===== src/rtl/ram_arb_pkg.sv =====
// Shared types for the two-requester RAM arbiter: sequencer states and requester indices.
package ram_arb_pkg;

  typedef enum logic {
    INIT = 1'b0,
    RUN  = 1'b1
  } state_e;

  localparam logic REQ_M0 = 1'b0;
  localparam logic REQ_M1 = 1'b1;

endpackage


===== src/rtl/ram_port_arbiter_ram_1rw.sv =====
// Single-port RAM, one access per cycle; read data registered (1-cycle latency), no backpressure.
module ram_1rw #(
  parameter  int DATA_W = 8,
  parameter  int DEPTH  = 4,
  localparam int ADDR_W = $clog2(DEPTH)
) (
  input  logic              clk,
  input  logic              en,
  input  logic              we,
  input  logic [ADDR_W-1:0] addr,
  input  logic [DATA_W-1:0] wdata,
  output logic [DATA_W-1:0] rdata
);

  logic [DATA_W-1:0] r_mem [DEPTH];
  logic [DATA_W-1:0] r_rdata;

  // Storage is deliberately unreset; the arbiter clears it after every reset.
  always_ff @(posedge clk) begin
    if (en) begin
      if (we) begin
        r_mem[addr] <= wdata;
      end else begin
        r_rdata <= r_mem[addr];
      end
    end
  end

  assign rdata = r_rdata;

endmodule


===== src/rtl/ram_port_arbiter.sv =====
// Round-robin share of one 1RW RAM between m0/m1; reads return 1 cycle after acceptance.
// Ready is combinational from valid; nothing is served until the post-reset clear finishes.
module ram_port_arbiter
  import ram_arb_pkg::*;
#(
  parameter  int DATA_W = 8,
  parameter  int DEPTH  = 4,
  localparam int ADDR_W = $clog2(DEPTH)
) (
  input  logic              clk,
  input  logic              rst,
  input  logic              m0_valid,
  output logic              m0_ready,
  input  logic              m0_we,
  input  logic [ADDR_W-1:0] m0_addr,
  input  logic [DATA_W-1:0] m0_wdata,
  output logic              m0_rvalid,
  output logic [DATA_W-1:0] m0_rdata,
  input  logic              m1_valid,
  output logic              m1_ready,
  input  logic              m1_we,
  input  logic [ADDR_W-1:0] m1_addr,
  input  logic [DATA_W-1:0] m1_wdata,
  output logic              m1_rvalid,
  output logic [DATA_W-1:0] m1_rdata,
  output logic              init_done
);

  state_e            r_state;
  state_e            w_state_nxt;
  logic [ADDR_W-1:0] r_init_cnt;
  logic              r_rr_ptr;
  logic              r_rd_pend;
  logic              r_rd_owner;
  logic [DATA_W-1:0] r_m0_rdata;
  logic [DATA_W-1:0] r_m1_rdata;

  logic              w_gnt0;
  logic              w_gnt1;
  logic              w_acc;
  logic              w_acc_id;
  logic              w_ram_en;
  logic              w_ram_we;
  logic [ADDR_W-1:0] w_ram_addr;
  logic [DATA_W-1:0] w_ram_wdata;
  logic [DATA_W-1:0] w_ram_rdata;

  always_comb begin
    w_state_nxt = r_state;
    w_gnt0      = 1'b0;
    w_gnt1      = 1'b0;
    w_ram_en    = 1'b0;
    w_ram_we    = 1'b0;
    w_ram_addr  = '0;
    w_ram_wdata = '0;
    unique case (r_state)
      INIT: begin
        w_ram_en   = 1'b1;
        w_ram_we   = 1'b1;
        w_ram_addr = r_init_cnt;
        if (r_init_cnt == ADDR_W'(DEPTH - 1)) begin
          w_state_nxt = RUN;
        end
      end
      RUN: begin
        // No handshake completes in a reset cycle, so nothing is lost to the restart.
        if (!rst) begin
          w_gnt0 = m0_valid & (~m1_valid | (r_rr_ptr == REQ_M0));
          w_gnt1 = m1_valid & (~m0_valid | (r_rr_ptr == REQ_M1));
        end
        if (w_gnt0) begin
          w_ram_en    = 1'b1;
          w_ram_we    = m0_we;
          w_ram_addr  = m0_addr;
          w_ram_wdata = m0_wdata;
        end else if (w_gnt1) begin
          w_ram_en    = 1'b1;
          w_ram_we    = m1_we;
          w_ram_addr  = m1_addr;
          w_ram_wdata = m1_wdata;
        end
      end
      default: w_state_nxt = INIT;
    endcase
  end

  assign w_acc    = w_gnt0 | w_gnt1;
  assign w_acc_id = w_gnt1 ? REQ_M1 : REQ_M0;

  always_ff @(posedge clk) begin
    if (rst) begin
      r_state    <= INIT;
      r_init_cnt <= '0;
      r_rr_ptr   <= REQ_M0;
      r_rd_pend  <= 1'b0;
      r_rd_owner <= REQ_M0;
      r_m0_rdata <= '0;
      r_m1_rdata <= '0;
    end else begin
      r_state <= w_state_nxt;
      if (r_state == INIT) begin
        r_init_cnt <= r_init_cnt + ADDR_W'(1);
      end
      if (w_acc) begin
        r_rr_ptr   <= ~w_acc_id;
        r_rd_owner <= w_acc_id;
      end
      r_rd_pend <= w_acc & ~w_ram_we;
      if (m0_rvalid) begin
        r_m0_rdata <= w_ram_rdata;
      end
      if (m1_rvalid) begin
        r_m1_rdata <= w_ram_rdata;
      end
    end
  end

  assign m0_ready  = w_gnt0;
  assign m1_ready  = w_gnt1;
  assign init_done = (r_state == RUN) & ~rst;
  assign m0_rvalid = r_rd_pend & (r_rd_owner == REQ_M0) & ~rst;
  assign m1_rvalid = r_rd_pend & (r_rd_owner == REQ_M1) & ~rst;
  // Fresh RAM output on the rvalid cycle, captured copy afterwards.
  assign m0_rdata  = m0_rvalid ? w_ram_rdata : r_m0_rdata;
  assign m1_rdata  = m1_rvalid ? w_ram_rdata : r_m1_rdata;

  ram_1rw #(
    .DATA_W(DATA_W),
    .DEPTH (DEPTH)
  ) u_ram (
    .clk  (clk),
    .en   (w_ram_en),
    .we   (w_ram_we),
    .addr (w_ram_addr),
    .wdata(w_ram_wdata),
    .rdata(w_ram_rdata)
  );

endmodule

===== config.mk =====
export PLATFORM = ihp-sg13g2
export DESIGN_NAME = ram_port_arbiter
export DESIGN_NICKNAME = d
export VERILOG_FILES = /design/src/rtl/ram_arb_pkg.sv /design/src/rtl/ram_port_arbiter_ram_1rw.sv /design/src/rtl/ram_port_arbiter.sv
export SDC_FILE = /design/constraint.sdc
export NUM_CORES = 1
export LEC_CHECK = 0
export BUFFER_PORTS_ARGS = -buffer_cell sg13g2_buf_4
export CAP_MARGIN = 10
export CORE_ASPECT_RATIO = 0.9
export CORE_MARGIN = 24
export CORE_UTILIZATION = 37
export DETAILED_ROUTE_END_ITERATION = 12
export PLACE_DENSITY = 0.58
export SLEW_MARGIN = 10
export SYNTH_ARGS = -nofsm -noshare
export SYNTH_HDL_FRONTEND = slang
export SYNTH_HIERARCHICAL = 1
export SYNTH_SLANG_ARGS = --single-unit

===== constraint.sdc =====
create_clock -name clk -period 2 [get_ports clk]
set_clock_uncertainty 0.2 [all_clocks]
set_input_delay 0.2 -clock clk [delete_from_list [all_inputs] [get_ports clk]]
set_output_delay 0.2 -clock clk [all_outputs]
set_load 0.02 [all_outputs]

**Word-level counts from Yosys, hierarchy flattened**

Memories as Yosys holds them, arrays and structs flattened. A register that Yosys moved wholly into a read port is not among the register bits.
Index checks and enable logic that the tools add are counted.

- Memories: 1
- Word-level logic and storage cells: 56
- Output and inout port bits: 21
- Bits in registers: 22
- Memory bits (writable): 32

Memories:

| name | words | width | read ports | clocked after memory_dff | write ports | line | source |
|---|---|---|---|---|---|---|---|
| u_ram.r_mem | 4 | 8 | 1 | 1 | 1 | ram_port_arbiter_ram_1rw.sv:15 | `logic [DATA_W-1:0] r_mem [DEPTH];` |

- Reduce and logical (&&, ||, !) cells: 1
- Mux-type cells: 26
- Eq/ne operators: 1
- Add/sub/neg operators: 1
- Bitwise gates (word level): 19

Operators by type and width:

| operator | count |
|---|---|
| 2-to-1 mux 8 bit | 5 |
| 2-to-1 mux 1 bit | 16 |
| AND 1 bit | 8 |
| NOT 1 bit | 8 |
| 2-to-1 mux 2 bit | 2 |
| case mux 1 bit (2 select lines) | 2 |
| case mux 2 bit (2 select lines) | 1 |
| OR 1 bit | 3 |
| adder 2 x 1 -> 2 bit, second input constant | 1 |
| == test 2 bit, second input constant | 1 |
| AND reduction 2 bit | 1 |

**Logic depth before layout (Yosys ltp)**

- Word-level depth: 11
- Mapped depth: 9
- Mapped depth without buffers: 6

**Cells and area by module**

Netlist, hierarchy kept.

By module, submodules not included:

| module | sequential area each (sq um) | area each (sq um) | instances | cells an instance |
|---|---|---|---|---|
| ram_1rw | 1959.6 | 3197.0 | 1 | 101 |
| ram_port_arbiter | 1077.8 | 2295.2 | 1 | 147 |

**Least setup slack after synthesis**

OpenSTA, ideal clock, no wires.

- Kind: in2reg
- Start: in m0_valid
- End: mem u_ram.r_mem[0][0]
- Library setup time: 122 ps
- Cell stages on the path: 7
- Arrival time: 1231 ps
- Path slack: 447 ps
- Cell sequence: buf_4 > buf_1 > nand4_1 > nand3_1 > buf_16 > nor3_2 > mux2_1

- Elaborated cells on any way between the ends: 23
- Those cells by class: mux (19); bitwise (4)

RTL lines:

| item | line | source |
|---|---|---|
| start, declared | ram_port_arbiter.sv:12 | `input logic m0_valid,` |
| NOT 1 bit | ram_port_arbiter.sv:69 | `w_gnt1 = m1_valid & (~m0_valid \| (r_rr_ptr == REQ_M1));` |
| OR 1 bit | ram_port_arbiter.sv:69 |  |
| AND 1 bit | ram_port_arbiter.sv:69 |  |
| 2-to-1 mux 1 bit | ram_port_arbiter.sv:67 | `if (!rst) begin` |
| 2-to-1 mux 1 bit | ram_port_arbiter.sv:56 | `unique case (r_state)` |
| 2-to-1 mux 2 bit | ram_port_arbiter.sv:76 | `end else if (w_gnt1) begin` |
| 2-to-1 mux 2 bit (*) | ram_port_arbiter.sv:71 | `if (w_gnt0) begin` |
| case mux 2 bit (2 select lines) (*) | ram_port_arbiter.sv:56 |  |
| named net w_ram_addr[0] | ram_port_arbiter.sv:44 | `logic [ADDR_W-1:0] w_ram_addr;` |
| end, declared | ram_port_arbiter_ram_1rw.sv:15 |  |

Mark *: on every way through the listed nets, which the timed path passes. The rest lies on a longest branch. The select of a mux whose other input is x is not followed.

**Final worst setup path**

- Start: in rst
- End: out m1_rdata[2]

- Word-level cells in the longest chain between the ends: 3

Ends and longest elaborated chain:

| item | line | source |
|---|---|---|
| start, declared | ram_port_arbiter.sv:11 | `input logic rst,` |
| NOT 1 bit | ram_port_arbiter.sv:122 | `assign m1_rvalid = r_rd_pend & (r_rd_owner == REQ_M1) & ~rst;` |
| AND 1 bit | ram_port_arbiter.sv:122 |  |
| 2-to-1 mux 8 bit | - |  |
| end, declared | ram_port_arbiter.sv:25 | `output logic [DATA_W-1:0] m1_rdata,` |

Every way passes these cells.

==> metrics.md <==
| Metric | Value |
|---|---|
| Final Hold Slack | 0.0340 ns |
| Sw Ratio | 15.7% |
| Number of global-route vias before repair | 2,351 |
| Final net count | 412 |
| Leak | 484 nW |
| Post-DR wirelength/cell | 24.4 um |
| Largest stage delay, worst path | 0.35 ns |
| Type of the worst min-delay path | primary input to flip-flop |
| Distinct cells, synth | 31 |
| Clk pwr share | 31.2% |
| Share of layout cells above drive strength 1 | 18.9% |
| Setup TNS | 0 ns |
| Int Power | 2.53 mW |
| Pin count of the biggest net entering global routing | 17 |
| CTS tree | built |
| Antenna-violating nets left | 0 |
| # rows | 29 |
| Max stage delay cell, worst path | dlygate4sd3_1 |
| Root buf cell | buf_4 |
| Worst Tran Pin Value | 0.268 ns |
| Endpoints failing setup | 0 |
| Hold Buf Count CTS | 6 |
| PD cells | 428 nW/um^2 |
| Clock Pin Slew Worst Setup and Hold Paths | 0.03 ns |
| Mapped Cells | 248 |
| H-tree depth | 4 |
| Area of the multi-input gates | 2130 sq um |
| Fin worst setup slack | 0.142 ns |
| Synth Area per Inst | 22.1 sq um |
| Achievable Freq | 0.538 GHz |
| Status | finished with violations |
| Cts bufs inserted | 17 |
| Reg power frac | 58.5% |
| Clock Sinks | 62 |
| FILL cells | 783 |
| Max cap viols | 0 |
| Synth Cell Area | 5490 sq um |
| Wire length on Metal4 | 9 um |
| Die Span X | 176 um |
| Crit path DAT | 1.46 ns |
| Initial core utilization | 39.1% |
| Die Y | 164 um |
| Placer Congestion | 0.521 |
| N_diodes | 0 |
| PortBufs | 46 |
| Final core utilization | 50.0% |
| RSZ-0062 raised after global routing | no |
| Final worst path period share | 92.9% |
| Combinational power share | 10.3% |
| First-pass GRT wire length | 15,200 um |
| Post-CTS Setup Inserts | 0 |
| Failing checks | max-fanout violations |
| Final min period | 1.86 ns |
| Hold Fails Final Rpt | 0 |
| Max-fanout violation count | 1 |
| Clk Latency, worst-skew pair | 0.33 ns |
| Initial antenna violation count | 0 |
| Hold depth | 4 |
| CP Max Fanout | 8 |
| Metal2 WL | 4700 um |
| N_taps | 0 |
| Metal3 wire length | 4700 um |
| Layout area overhead | 28.0% |
| Setup Crit Path Kind | primary input to primary output |
| Vias | 2,053 |
| Iter 0 DRT Violations | 89 |
| Worst path required time | 1.60 ns |
| Reg area | 3040 sq um |
| Most frequent cells in the layout | dfrbpq_1 (62), tiehi (62), mux2_1 (48) |
| Ports | 47 |
| Routed Wire Length | 9410 um |
| Number of remaining DRC errors | 0 |
| Slew margin rel. | 89.3% |
| Pre-CTS setup slack | 0.286 ns |
| Worst Setup Start Kind | primary input |
| CP Capture Type | primary output |
| Critical path cell sequence | dlygate4sd3_1, buf_4, buf_1, nand3b_1, buf_1, mux2_1, buf_4 |
| Bufs on Longest Clock Path | 2 |
| Core area | 14,000 sq um |
| Final Max Slew Viols | 0 |
| Vias/cell | 5.32 |
| Post-cts sizing count | 0 |
| Register area share after synthesis | 55.3% |
| Peak supply drop | 8.06 mV |
| Total power | 3.01 mW |
| Ys Warns | 4 |
| Initial DRT Pass Iterations | 4 |
| Gr ovfl total | 0 |
| NetSw | 0.473 mW |
| Dpl hpwl | 7380 um |
| #FFs+latches synth | 62 |
| DIE AREA | 28,900 sq um |
| Cell depth of the worst flop-to-flop path | 8 |
| GR Util All Layers | 4.81% |
layer usage:
layer   up-vias  global-route usage (%)  share of wire, %
Metal1     1156                       -                 -
Metal2      892                    10.8                50
Metal3        5                    8.60                50
Metal4        0                       0             0.096
Metal5        -                       0                 0
path summary, 6_finish.rpt:
check                start                end  slack [ns]
max                    rst        m1_rdata[2]        0.14
min reg2reg  r_m0_rdata[6]      r_m0_rdata[6]        0.11
max reg2reg        r_state  u_ram/r_mem[2][4]        0.31
min            m0_wdata[2]  u_ram/r_mem[1][2]        0.03
registers in the layout, summed over array words and instances (netlist names):
signal       count
r_init_cnt       2
r_m0_rdata       8
r_m1_rdata       8
r_rd_owner       1
r_rd_pend        1
r_rr_ptr         1
r_state          1
u_ram/r_mem     32
u_ram/rdata      8
worst max-delay path, delay by kind of cell:
kind	cells	cell delay [ns]
buffers and inverters	5	0.91
AND/OR/NAND/NOR	1	0.12
multiplexers	1	0.23
layout make-up:
class                      count  area share (%)
sequential                    62            43.2
multi-input combinational    155            30.3
timing repair buffer          74            13.2
tie                           62            6.40
clock buffer                  17            5.57
inverter                      14            1.11
clock inverter                 2           0.155
power groups by stage:
stage	combinational (mW)	sequential, mW	clock [mW]
after CTS	0.311	1.76	0.961
after global routing	0.333	1.76	1.02
after floorplan	0.259	1.77	0
after global placement	0.303	1.78	0
final	0.310	1.76	0.937
after detailed placement	0.304	1.78	0
cells by family (layout without fill, tap and decap cells):
group           count (synthesis)  after routing  share of synthesized area, %
simple gates                   68             68                          12.2
flops                          62             62                          55.3
mux                            56             56                          21.4
compound gates                 30             30                          5.02
buf+inv                        29            107                          5.58
other cells                     2             62                         0.264
xor+xnor                        1              1                         0.264
cell usage after synthesis, drive strengths merged:
cell type	instances	area [sq um]
nand2b	5	50.8
nand3b	3	38.1
buf	15	229
nand2	10	76.2
nand3	14	127
inv	14	78.0
a21o	1	12.7
mux4	8	305
dfrbpq	62	3040
mux2	48	871
a21oi	12	109
nor3	3	41.7
nand4	14	152
or2	1	9.07
nor2b	3	34.5
tiehi	2	14.5
and3	2	25.4
nor2	5	39.9
and2	8	72.6
o21ai	17	154
xor2	1	14.5
metrics by stage:
| step | area, sq um | std cells |
|---|---|---|
| 5_1_grt | 7030 | 386 |
| 3_5_place_dp | 6530 | 361 |
| 3_3_place_gp | 6530 | 361 |
| 6_report | 7030 | 386 |
| 2_1_floorplan | 5930 | 308 |
| 4_1_cts | 7030 | 386 |
Note: power is estimated with default switching activity, not from simulation.
